[src/rtl/adsr_envelope_gen.sv]
// Linear ADSR envelope generator producing a 7-bit amplitude for the wave generators.
// Gate edges retarget the state machine; amplitude steps only on sample_tick.
module adsr_envelope_gen #(
    parameter int MAX_AMP = 127,
    parameter int LEN_W   = 16
) (
    input  logic             clk,
    input  logic             rst,
    input  logic             sample_tick,
    input  logic             gate,
    input  logic [LEN_W-1:0] attack_len,
    input  logic [LEN_W-1:0] decay_len,
    input  logic [6:0]       sustain_level,
    input  logic [LEN_W-1:0] release_len,
    output logic [6:0]       amplitude,
    output logic             busy,
    output logic [2:0]       env_state
);

    typedef enum logic [2:0] {
        IDLE    = 3'd0,
        ATTACK  = 3'd1,
        DECAY   = 3'd2,
        SUSTAIN = 3'd3,
        RELEASE = 3'd4
    } state_t;

    localparam logic [6:0] PEAK = 7'(MAX_AMP);

    state_t           state, state_nxt;
    logic [6:0]       amp, amp_nxt;
    logic [LEN_W-1:0] cnt, cnt_nxt;
    logic             gate_p0, gate_p1;
    logic             rise, fall;
    logic [6:0]       sus_tgt;
    logic [LEN_W-1:0] len;
    logic             len_zero, step_due;
    logic [6:0]       amp_up, amp_dn_sus, amp_dn_zero;

    function automatic logic [6:0] sat_inc(input logic [6:0] a, input logic [6:0] lim);
        return (a >= lim) ? lim : a + 7'd1;
    endfunction

    function automatic logic [6:0] sat_dec(input logic [6:0] a, input logic [6:0] lim);
        return (a <= lim) ? lim : a - 7'd1;
    endfunction

    // gate is captured once, then compared with its previous sample
    assign rise = gate_p0 & ~gate_p1;
    assign fall = ~gate_p0 & gate_p1;

    assign sus_tgt = (sustain_level > PEAK) ? PEAK : sustain_level;

    always_comb begin
        case (state)
            ATTACK:  len = attack_len;
            DECAY:   len = decay_len;
            RELEASE: len = release_len;
            default: len = '0;
        endcase
    end

    assign len_zero    = (len == '0);
    assign step_due    = (cnt >= len - LEN_W'(1));
    assign amp_up      = sat_inc(amp, PEAK);
    assign amp_dn_sus  = sat_dec(amp, sus_tgt);
    assign amp_dn_zero = sat_dec(amp, 7'd0);

    always_comb begin
        state_nxt = state;
        amp_nxt   = amp;
        cnt_nxt   = cnt;
        // gate events win over a coincident tick: no step on that clk
        if (rise && (state == IDLE || state == RELEASE)) begin
            state_nxt = ATTACK;
            cnt_nxt   = '0;
        end else if (fall && (state == ATTACK || state == DECAY || state == SUSTAIN)) begin
            state_nxt = RELEASE;
            cnt_nxt   = '0;
        end else if (sample_tick) begin
            case (state)
                IDLE: amp_nxt = '0;
                ATTACK: begin
                    if (amp >= PEAK) begin
                        state_nxt = DECAY;
                        cnt_nxt   = '0;
                    end else if (len_zero) begin
                        amp_nxt   = PEAK;
                        state_nxt = DECAY;
                        cnt_nxt   = '0;
                    end else if (step_due) begin
                        amp_nxt = amp_up;
                        cnt_nxt = '0;
                        if (amp_up == PEAK) state_nxt = DECAY;
                    end else begin
                        cnt_nxt = cnt + LEN_W'(1);
                    end
                end
                DECAY: begin
                    if (amp <= sus_tgt) begin
                        state_nxt = SUSTAIN;
                        cnt_nxt   = '0;
                    end else if (len_zero) begin
                        amp_nxt   = sus_tgt;
                        state_nxt = SUSTAIN;
                        cnt_nxt   = '0;
                    end else if (step_due) begin
                        amp_nxt = amp_dn_sus;
                        cnt_nxt = '0;
                        if (amp_dn_sus == sus_tgt) state_nxt = SUSTAIN;
                    end else begin
                        cnt_nxt = cnt + LEN_W'(1);
                    end
                end
                SUSTAIN: amp_nxt = sus_tgt;
                RELEASE: begin
                    if (amp == 7'd0) begin
                        state_nxt = IDLE;
                        cnt_nxt   = '0;
                    end else if (len_zero) begin
                        amp_nxt   = '0;
                        state_nxt = IDLE;
                        cnt_nxt   = '0;
                    end else if (step_due) begin
                        amp_nxt = amp_dn_zero;
                        cnt_nxt = '0;
                        if (amp_dn_zero == 7'd0) state_nxt = IDLE;
                    end else begin
                        cnt_nxt = cnt + LEN_W'(1);
                    end
                end
                default: begin
                    state_nxt = IDLE;
                    amp_nxt   = '0;
                    cnt_nxt   = '0;
                end
            endcase
        end
    end

    always_ff @(posedge clk) begin
        if (!rst) begin
            state   <= IDLE;
            amp     <= '0;
            cnt     <= '0;
            gate_p0 <= 1'b0;
            gate_p1 <= 1'b0;
        end else begin
            state   <= state_nxt;
            amp     <= amp_nxt;
            cnt     <= cnt_nxt;
            gate_p0 <= gate;
            gate_p1 <= gate_p0;
        end
    end

    assign amplitude = amp;
    assign busy      = (state != IDLE);
    assign env_state = state;

endmodule

[config.mk]
export PLATFORM = asap7
export DESIGN_NAME = adsr_envelope_gen
export DESIGN_NICKNAME = d
export VERILOG_FILES = /design/src/rtl/adsr_envelope_gen.sv
export SDC_FILE = /design/constraint.sdc
export NUM_CORES = 1
export LEC_CHECK = 0
export ABC_AREA = 1
export BUFFER_PORTS_ARGS = -buffer_cell BUFx2_ASAP7_75t_R
export CAP_MARGIN = 40
export CORE_MARGIN = 1.2
export CORE_UTILIZATION = 50
export CORNER = BC
export DETAILED_ROUTE_END_ITERATION = 12
export GPL_TIMING_DRIVEN = 0
export PLACE_DENSITY_LB_ADDON = 0.05
export SLEW_MARGIN = 20
export SYNTH_ARGS = -nofsm -noshare
export SYNTH_HDL_FRONTEND = slang
export SYNTH_SLANG_ARGS = --single-unit
[constraint.sdc]
# times in ps, capacitances in fF
create_clock -name clk -period 380 [get_ports clk]
set_input_delay 76 -clock clk [delete_from_list [all_inputs] [get_ports clk]]
set_output_delay 76 -clock clk [all_outputs]
set_load 1 [all_outputs]
# After elaboration in Yosys (flattened, before gate mapping)
# Cells that the tools add are included.
# word_totals
regBits,28
output_inout_bits,11
elab_cells,111
# classes
bitwise_logic,8
n_reduce_logical,20
order_cmp,4
mux,36
addsub,4
n_eq_ne,32
# ops
op,n
$mux W7,12
$mux W16,5
$pmux W16 S4,1
$pmux W16 S3,1
$mux W3,14
$pmux W7 S4,1
$reduce_and A8 Y1,3
$add A16 B1 Y16 const B,1
$ge A16 B16 Y1,1
$logic_not A16 Y1,1
$sub A16 B1 Y16 const B,1
$ne A5 B3 Y1 const B,3
$logic_not A7 Y1,2
$ne A4 B3 Y1 const B,3
$ne A6 B4 Y1 const B,2
$ne A6 B5 Y1 const B,2
$pmux W3 S4,1
$ne A5 B4 Y1 const B,2
$ne A3 B3 Y1 const B,3
$reduce_and A9 Y1,1
$ne A4 B4 Y1 const B,2
$add A7 B1 Y7 const B,1
$eq A7 B7 Y1,1
$eq A7 B7 Y1 const B,1
other kinds (25),39

# Logic depth before layout (Yosys ltp)
# Gate-level depths: netlist (run 1).
# depth
depth_word,11
depth_mapped,23
mapped_depth_nobuf,22

# Worst setup path after synthesis (run 1)
# OpenSTA, ideal clock, no wires.
# synth_path
kind,flip-flop to flip-flop
from,"register state[0], in the netlist env_state[0]"
to,register cnt[15]
period_less_slack_ps,438.1
setup_slack_ps,-58.1
t_required_ps,364.8
stages_incl_launch_ff,22
t_arrival_ps,422.8
path_buffers,3
cell_sequence,DFFHQNx1 > BUFx6f > NAND2x2 > NOR2x1 > BUFx3 > AND2x2 > AOI221x1 > NAND2x1 > NOR2x2 > NAND2x2 > NOR2x2 > FAx1 > INVx1 > NAND3x1 > NOR2x1 > NAND2x1 > NOR2x1 > NOR2x2 > NAND2x2 > NAND2x2 > BUFx6f > AND3x2
# synth_between
elab_chain_len,8
elab_cells_between_ends,24
classes_between,add/sub (1); order compare (1); eq/ne (4); mux (7); bitwise (1); reduce/logical (10)
# synth_lines
item,line_no,source
start: declaration,30,"state_t state, state_nxt;"
start signal: assignment,149,state <= state_nxt;
$eq A3 B3 Y1 (tied with other cells),"55, 74, 81",
$pmux W16 S3,55,case (state)
$sub A16 B1 Y16,64,assign step_due = (cnt >= len - LEN_W'(1));
$ge A16 B16 Y1,64,
$mux W16,"91, 107, 124",
$mux W16,103,end else if (len_zero) begin
"$mux W16, on equally long branches","84, 100, 117",
$pmux W16 S4,81,case (state)
end signal: assignment,151,cnt <= cnt_nxt;
end: declaration,32,"logic [LEN_W-1:0] cnt, cnt_nxt;"
# Several ways; a longest one is shown, not always the timed one.
# A chain may end at the register's enable or synchronous reset.

# Worst setup path in the final report (run 1)
# layout_path
from,"register state[0], in the netlist env_state[0]"
to,register cnt[3]
# The elaborated chain is that of the path after synthesis.

==> results of run 1 <==
worst min-delay path by stage:
stage | start | to | cells after the start
2_1_floorplan | gate_p0 | gate_p1 | 1
3_3_place_gp | gate_p0 | gate_p1 | 1
3_5_place_dp | gate_p0 | gate_p1 | 1
4_1_cts | gate_p0 | gate_p1 | 1
5_1_grt | gate_p0 | gate_p1 | 1
6_report | gate_p0 | gate_p1 | 1
power breakdown:
group	switching, W	leakage, nW	internal (W)
combinational	0.000222	49.1	0.000165
sequential	0.00000205	4.60	0.000117
clock	0.0000370	0.277	0.0000207
registers in the layout, summed over array words and instances (netlist names):
name	cells
cnt	16
amplitude	7
env_state	3
gate_p0	1
gate_p1	1
what timing repair did:
action	4_1_cts	5_1_grt
endpoints found under the setup margin	26	26
setup buffers	39	13
gates cloned	1	0
gates resized for setup	13	5
pin swaps	28	22
cell families (layout without fill, tap and decap cells):
group           Yosys count  after routing  synth area share (%)
compound gates          136            136                 24.37
xor+xnor                 18             18                 4.605
fa+ha+maj                 6              6                 1.372
buf+inv                 119            243                 10.33
flops                    28             28                 13.02
simple gates            274            274                 46.30
metal layers:
layer  share of wire, %  track usage (%)  up-vias
M1                    -                -     2136
M2                   38            20.59     2782
M3                   51            20.86      234
M4                  7.1            2.055       47
M5                  3.9            1.989        0
M6                    0                0        0
M7                    0                0        -
cell type report:
class,count,area (µm²),share of cell area [%]
buffer,23,2.464,3.213
multi-input combinational,434,48.89,63.75
timing repair buffer,120,10.13,13.21
clock buffer,3,0.3062,0.3992
inverter,96,4.330,5.646
tap,80,2.333,3.042
clock inverter,1,0.07290,0.09506
sequential,28,8.165,10.65
critical path, delay by kind of cell (launching register included):
family        cells  cell delay, ps
buf+inv           5              78
fa+ha+maj         1              40
flops             1              42
simple gates     17             224
cell usage in the layout, fill, tap and decap left out, types with 19 or more instances in the layout:
| cell type | synthesis | layout |
|---|---|---|
| NOR3x1_ASAP7_75t_R | 24 | 19 |
| DFFHQNx1_ASAP7_75t_R | 28 | 28 |
| BUFx2_ASAP7_75t_R | 13 | 80 |
| BUFx3_ASAP7_75t_R | 4 | 43 |
| AND3x1_ASAP7_75t_R | 28 | 28 |
| NAND2x1_ASAP7_75t_R | 72 | 70 |
| NOR2x1_ASAP7_75t_R | 72 | 71 |
| INVx1_ASAP7_75t_R | 92 | 92 |
| AND2x2_ASAP7_75t_R | 19 | 19 |
| AOI21x1_ASAP7_75t_R | 34 | 34 |
| AO21x1_ASAP7_75t_R | 35 | 35 |
| OAI21x1_ASAP7_75t_R | 35 | 35 |
metrics by stage:
| step | TNS (ps) | worst slack [ps] | area, µm² | power [W] | util [%] |
|---|---|---|---|---|---|
| detailed placement | -2070 | -95.58 | 70.09 | 0.0004694 | 58.34 |
| global placement | -1949 | -90.42 | 70.09 | 0.0004663 | 58.34 |
| CTS | -360.7 | -20.93 | 75.19 | 0.0005529 | 62.59 |
| finish | -346.2 | -20.96 | 76.69 | 0.0005645 | 63.83 |
| floorplan | -938.5 | -49.42 | 62.87 | 0.0004217 | - |
| global route | -738.0 | -34.76 | 76.69 | 0.0005849 | 63.83 |
==> results.json, run 1 <==
{
  "core_area_um2": 120.1,
  "worstSetupEndpointType": "register",
  "routed-via-count": 5199,
  "synth_largest_area_cell": "DFFHQNx1_ASAP7_75t_R",
  "worstReg2RegStart": "env_state[0]",
  "critical_path_peak_fanout": 5,
  "synth.most_common_cell": "INVx1_ASAP7_75t_R",
  "rows": 40,
  "total_leakage_power_nw": 53.94,
  "criticalPathCategory": "register to register",
  "synth_area_per_cell_um2": 0.1079,
  "portBuffers": 67,
  "hpwlAfterDp_mm": 1.164,
  "route.layer.m2.wl_um": 543,
  "synth_top_area_share_pct": 13.02,
  "timing.critical_path.from": "env_state[0]",
  "crit_end": "cnt[3]",
  "synth_async_sr_flop_share_pct": 0,
  "drt_first_iter_violations": 44,
  "clock_tree.htree_level_count": 1,
  "nFillCells": 717,
  "ctsRootBufferMaster": "BUFx4_ASAP7_75t_R",
  "clock_skew_ps": 4.161,
  "report.final.slew_viol_count": 0,
  "grt_pass1_vias": 5030,
  "ys_seq_elements": 28,
  "die_height_um": 13.60,
  "netlist_area_um2": 62.69,
  "grt_resource_usage_total_pct": 9.461,
  "setup-violations-final": 26,
  "max_slew_margin_pct": 77.92,
  "drc_violation_count_after_routing": 0,
  "cts.hold.buffers_added": 0,
  "route.final.wire_length_mm": 1.422,
  "antennaDiodeCount": 0,
  "part_of_the_yosys_area_used_for_sequential_elements_pct": 13.02,
  "drt.antenna.violating_nets": 0,
  "pin_count": 70,
  "synth_flop_cell": "DFFHQNx1_ASAP7_75t_R",
  "layout.nets": 766,
  "clock_buffers_created_by_tritoncts": 3,
  "overflow": 0,
  "drtPass1Iterations": 3,
  "final_cells": 785,
  "worstSkewPairLatency_ps": 43,
  "crit_chain": "BUFx6f, NAND2x2, BUFx6f, BUFx6f, NOR3x1, NOR2x1, NAND2x1, NOR2x1, NAND2x2, NOR3x2, NAND2x2, NOR2x2, FAx1, INVx1, NAND3x1, NOR2x1, NAND2x1, NOR2x1, NOR2x2, NAND2x2, NAND2x2, BUFx6f, AND3x2",
  "globalplace.congestion": 0.5278,
  "failed_checks": "negative setup slack",
  "powerDensity_nw_per_um2": 7361,
  "routed_via_density": 6.623,
  "grt_max_degree": 17,
  "horizontal_die_dimension_um": 13.60,
  "worstSetupStartpointType": "register",
  "fmax_ghz": 2.494,
  "timing.rr.end": "cnt[3]",
  "critical-path-slowest-cell": "DFFHQNx1_ASAP7_75t_R",
  "fraction_of_final_layout_cells_with_drive_strength_greater_than_1_pct": 35.60,
  "setup.reg_to_reg.worst_slack_ps": -21,
  "worst_stage_delay_on_the_critical_path_ps": 42,
  "max-vdd-ir-drop_mv": 3.161,
  "fin_hold_ws_ps": 40.35,
  "max_cap_violations": 0,
  "ys_top_cells_by_count": "INVx1_ASAP7_75t_R, NAND2x1_ASAP7_75t_R, NOR2x1_ASAP7_75t_R, AO21x1_ASAP7_75t_R, OAI21x1_ASAP7_75t_R",
  "finalHoldViolations": 0,
  "wl_m3_um": 722,
  "wire_per_inst_um": 1.811,
  "timing.critical_path.required_ps": 415,
  "clock_path_buffers": 2,
  "rsz0062_at_grt": "yes",
  "rr_worst_depth": 23,
  "cp_common_cell": "NAND2x2_ASAP7_75t_R",
  "floorplan.die_area_um2": 184.9,
  "shortest_clock_period_the_worst_path_allows_after_layout_ps": 401.0,
  "outcome": "complete, but fails checks",
  "crit_arrival_ps": 436,
  "clkSinkCount": 28,
  "netlist-cell-type-count": 41,
  "start_util_pct": 52.18,
  "area.growth.synth_to_final_pct": 22.33,
  "clk_pin_slew_ps": 23,
  "yosysWarnings": 1,
  "synth_fp_nets": 641,
  "cts_tree": "built",
  "worst_pin_slew_ps": 70.66,
  "timing.hold.worst.class": "register to register",
  "global_route_wire_length_before_repair_mm": 2.297,
  "syn_inst": 581,
  "dpl.cell_count": 728,
  "synthTopCellsByArea": "DFFHQNx1_ASAP7_75t_R, NAND2x1_ASAP7_75t_R, NOR2x1_ASAP7_75t_R, OAI21x1_ASAP7_75t_R, INVx1_ASAP7_75t_R",
  "setup_ws_ps": -20.96,
  "m4_wirelength_um": 101,
  "timing.final.crit_share_pct": 105.5
}
Note: power is estimated with default switching activity, not from simulation.
==> run 2: changes to the inputs <==
- CELL_PAD_IN_SITES_DETAIL_PLACEMENT: not set -> 0
- CELL_PAD_IN_SITES_GLOBAL_PLACEMENT: not set -> 1
- CORE_UTILIZATION: 50 -> 45
- clock period: 380 -> 375 ps (I/O delays scaled with it)
==> run 2 against run 1 <==
  * The run still ends with negative setup slack unresolved
  * Largest cell class unchanged
  * Critical endpoint unchanged
  * Fmax decreased by 0.38%
  * Clock skew decreased by 0.57 ps
  * Worst setup slack got worse by 6.5 ps
==> results.json, run 2 (same netlist as run 1, synthesis figures left out) <==
{
  "outcome": "complete, but fails checks",
  "failed_checks": "negative setup slack",
  "worst_pin_slew_ps": 74.04,
  "hpwlAfterDp_mm": 1.177,
  "rsz0062_at_grt": "yes",
  "worstReg2RegStart": "env_state[2]",
  "core_area_um2": 136.0,
  "drtPass1Iterations": 2,
  "critical-path-slowest-cell": "DFFHQNx1_ASAP7_75t_R",
  "timing.hold.worst.class": "input port to register",
  "layout.nets": 758,
  "pin_count": 70,
  "multi_input_area_um2": 49.19,
  "placed_area_um2": 70.26,
  "die_height_um": 14.20,
  "rows": 43,
  "setup-violations-final": 26,
  "setup.reg_to_reg.worst_slack_ps": -27,
  "report.power.total_w": 0.0005721,
  "m3_usage_pct": 19.01,
  "drt.antenna.violating_nets": 0,
  "area.growth.synth_to_final_pct": 21.33,
  "setup_ws_ps": -27.48,
  "powerDensity_nw_per_um2": 7521,
  "max_cap_violations": 0,
  "grtUsagem4_pct": 2.017,
  "finalHoldViolations": 0,
  "critical_path_peak_fanout": 10,
  "most_common_cell_after_layout_fill_and_taps_aside": "INVx1_ASAP7_75t_R",
  "timing.final.crit_share_pct": 107.3,
  "timing.critical_path.from": "env_state[2]",
  "max-vdd-ir-drop_mv": 1.760,
  "fmax_ghz": 2.485,
  "clkSinkCount": 28,
  "worst_stage_delay_on_the_critical_path_ps": 41,
  "top_usage_layer": "M2",
  "register_area_um2": 8.165,
  "total_leakage_power_nw": 52.62,
  "drt_first_iter_violations": 82,
  "dpl.cell_count": 734,
  "clock_skew_ps": 3.593,
  "horizontal_die_dimension_um": 14.20,
  "max_slew_margin_pct": 76.86,
  "holdPathStages": 2,
  "worstSkewPairLatency_ps": 43,
  "use_m2_pct": 20.83,
  "criticalPathCategory": "register to register",
  "final_cells": 783,
  "worstSetupEndpointType": "register",
  "crit_arrival_ps": 438,
  "portBuffers": 67,
  "grt_resource_usage_total_pct": 8.987,
  "largest_register_ffs": 16,
  "grt_pass1_vias": 4978,
  "global_route_wire_length_before_repair_mm": 2.343,
  "ctsRootBufferMaster": "BUFx4_ASAP7_75t_R",
  "report.final.slew_viol_count": 0,
  "clock_buffers_created_by_tritoncts": 3,
  "drc_violation_count_after_routing": 0,
  "cts.hold.buffers_added": 0,
  "floorplan.die_area_um2": 201.7,
  "timing.rr.end": "cnt[3]",
  "design_area_um2": 76.06,
  "top_register": "cnt",
  "clock_tree.htree_level_count": 1,
  "worstSetupStartpointType": "register",
  "routed_via_density": 6.595,
  "globalplace.congestion": 0.5725,
  "overflow": 0,
  "place_ws_ps": -102.0,
  "layout_common_cells": "INVx1_ASAP7_75t_R, BUFx2_ASAP7_75t_R, NAND2x1_ASAP7_75t_R, NOR2x1_ASAP7_75t_R, BUFx3_ASAP7_75t_R",
  "routed-via-count": 5164,
  "shortest_clock_period_the_worst_path_allows_after_layout_ps": 402.5,
  "start_util_pct": 46.08,
  "crit_chain": "BUFx6f, BUFx12f, AND4x1, INVx1, NAND2x1, NOR2x1, NAND2x2, NOR3x2, NAND2x2, NOR2x2, FAx1, INVx1, NAND3x1, NOR2x1, NAND2x1, NOR2x1, NOR2x2, NAND2x2, NAND2x2, BUFx6f, AND3x2",
  "clock_path_buffers": 2,
  "wire_per_inst_um": 1.867,
  "nFillCells": 837,
  "cp_common_cell": "NAND2x2_ASAP7_75t_R",
  "antennaDiodeCount": 0,
  "grt_max_degree": 16,
  "route.final.wire_length_mm": 1.462,
  "rr_worst_depth": 21,
  "timing.critical_path.required_ps": 410,
  "fraction_of_final_layout_cells_with_drive_strength_greater_than_1_pct": 35.15,
  "cts_tree": "built",
  "clk_pin_slew_ps": 24,
  "crit_end": "cnt[3]"
}
-- run 2: layer usage --
| metal | up-vias | routed length (µm) |
|---|---|---|
| M1 | 2121 | - |
| M2 | 2821 | 609 |
| M3 | 190 | 721 |
| M4 | 32 | 98 |
| M5 | 0 | 32 |
| M6 | 0 | 0 |
| M7 | - | 0 |
-- run 2: layout make-up --
cell class,instances,share of cell area (%)
Sequential cell,28,10.73
Tap cell,86,3.297
Buffer,23,3.316
Clock buffer,4,0.5559
Timing Repair Buffer,111,11.67
Inverter,96,5.750
Multi-Input combinational cell,435,64.67
-- run 2: timing repair --
action,CTS,global route
resized for setup,17,6
gates cloned,3,0
pin swaps,21,10
setup endpoints to repair,26,26
setup buffers,33,9
hold endpoints to repair,0,0
-- run 2: worst min path at each step --
stage                    to  startpoint
floorplan           gate_p1     gate_p0
global placement    gate_p1     gate_p0
detailed placement  gate_p1     gate_p0
CTS                 gate_p0        gate
global route        gate_p0        gate
finish              gate_p0        gate
-- run 2: worst max-delay path, delay by kind of cell (launching register included) --
kind,cells,cell delay [ps]
AND/OR/NAND/NOR,15,228
buffers and inverters,5,77
flip-flops,1,41
adder cells (fa/ha/maj),1,38
-- run 2: where the power goes --
part	switching, W	internal [W]	total, W
Sequential	0.00000203	0.000119	0.000121
Clock	0.0000376	0.0000259	0.0000635
Combinational	0.000225	0.000163	0.000388
-- run 2: metrics by stage --
stage	utilization, %	hold slack [ps]	TNS [ps]
finish	55.91	41.02	-564.1
detailed placement	51.65	40.39	-2268
global placement	51.65	40.11	-2180
CTS	55.01	40.74	-432.9
global route	55.91	40.75	-965.3
floorplan	-	38.46	-1068
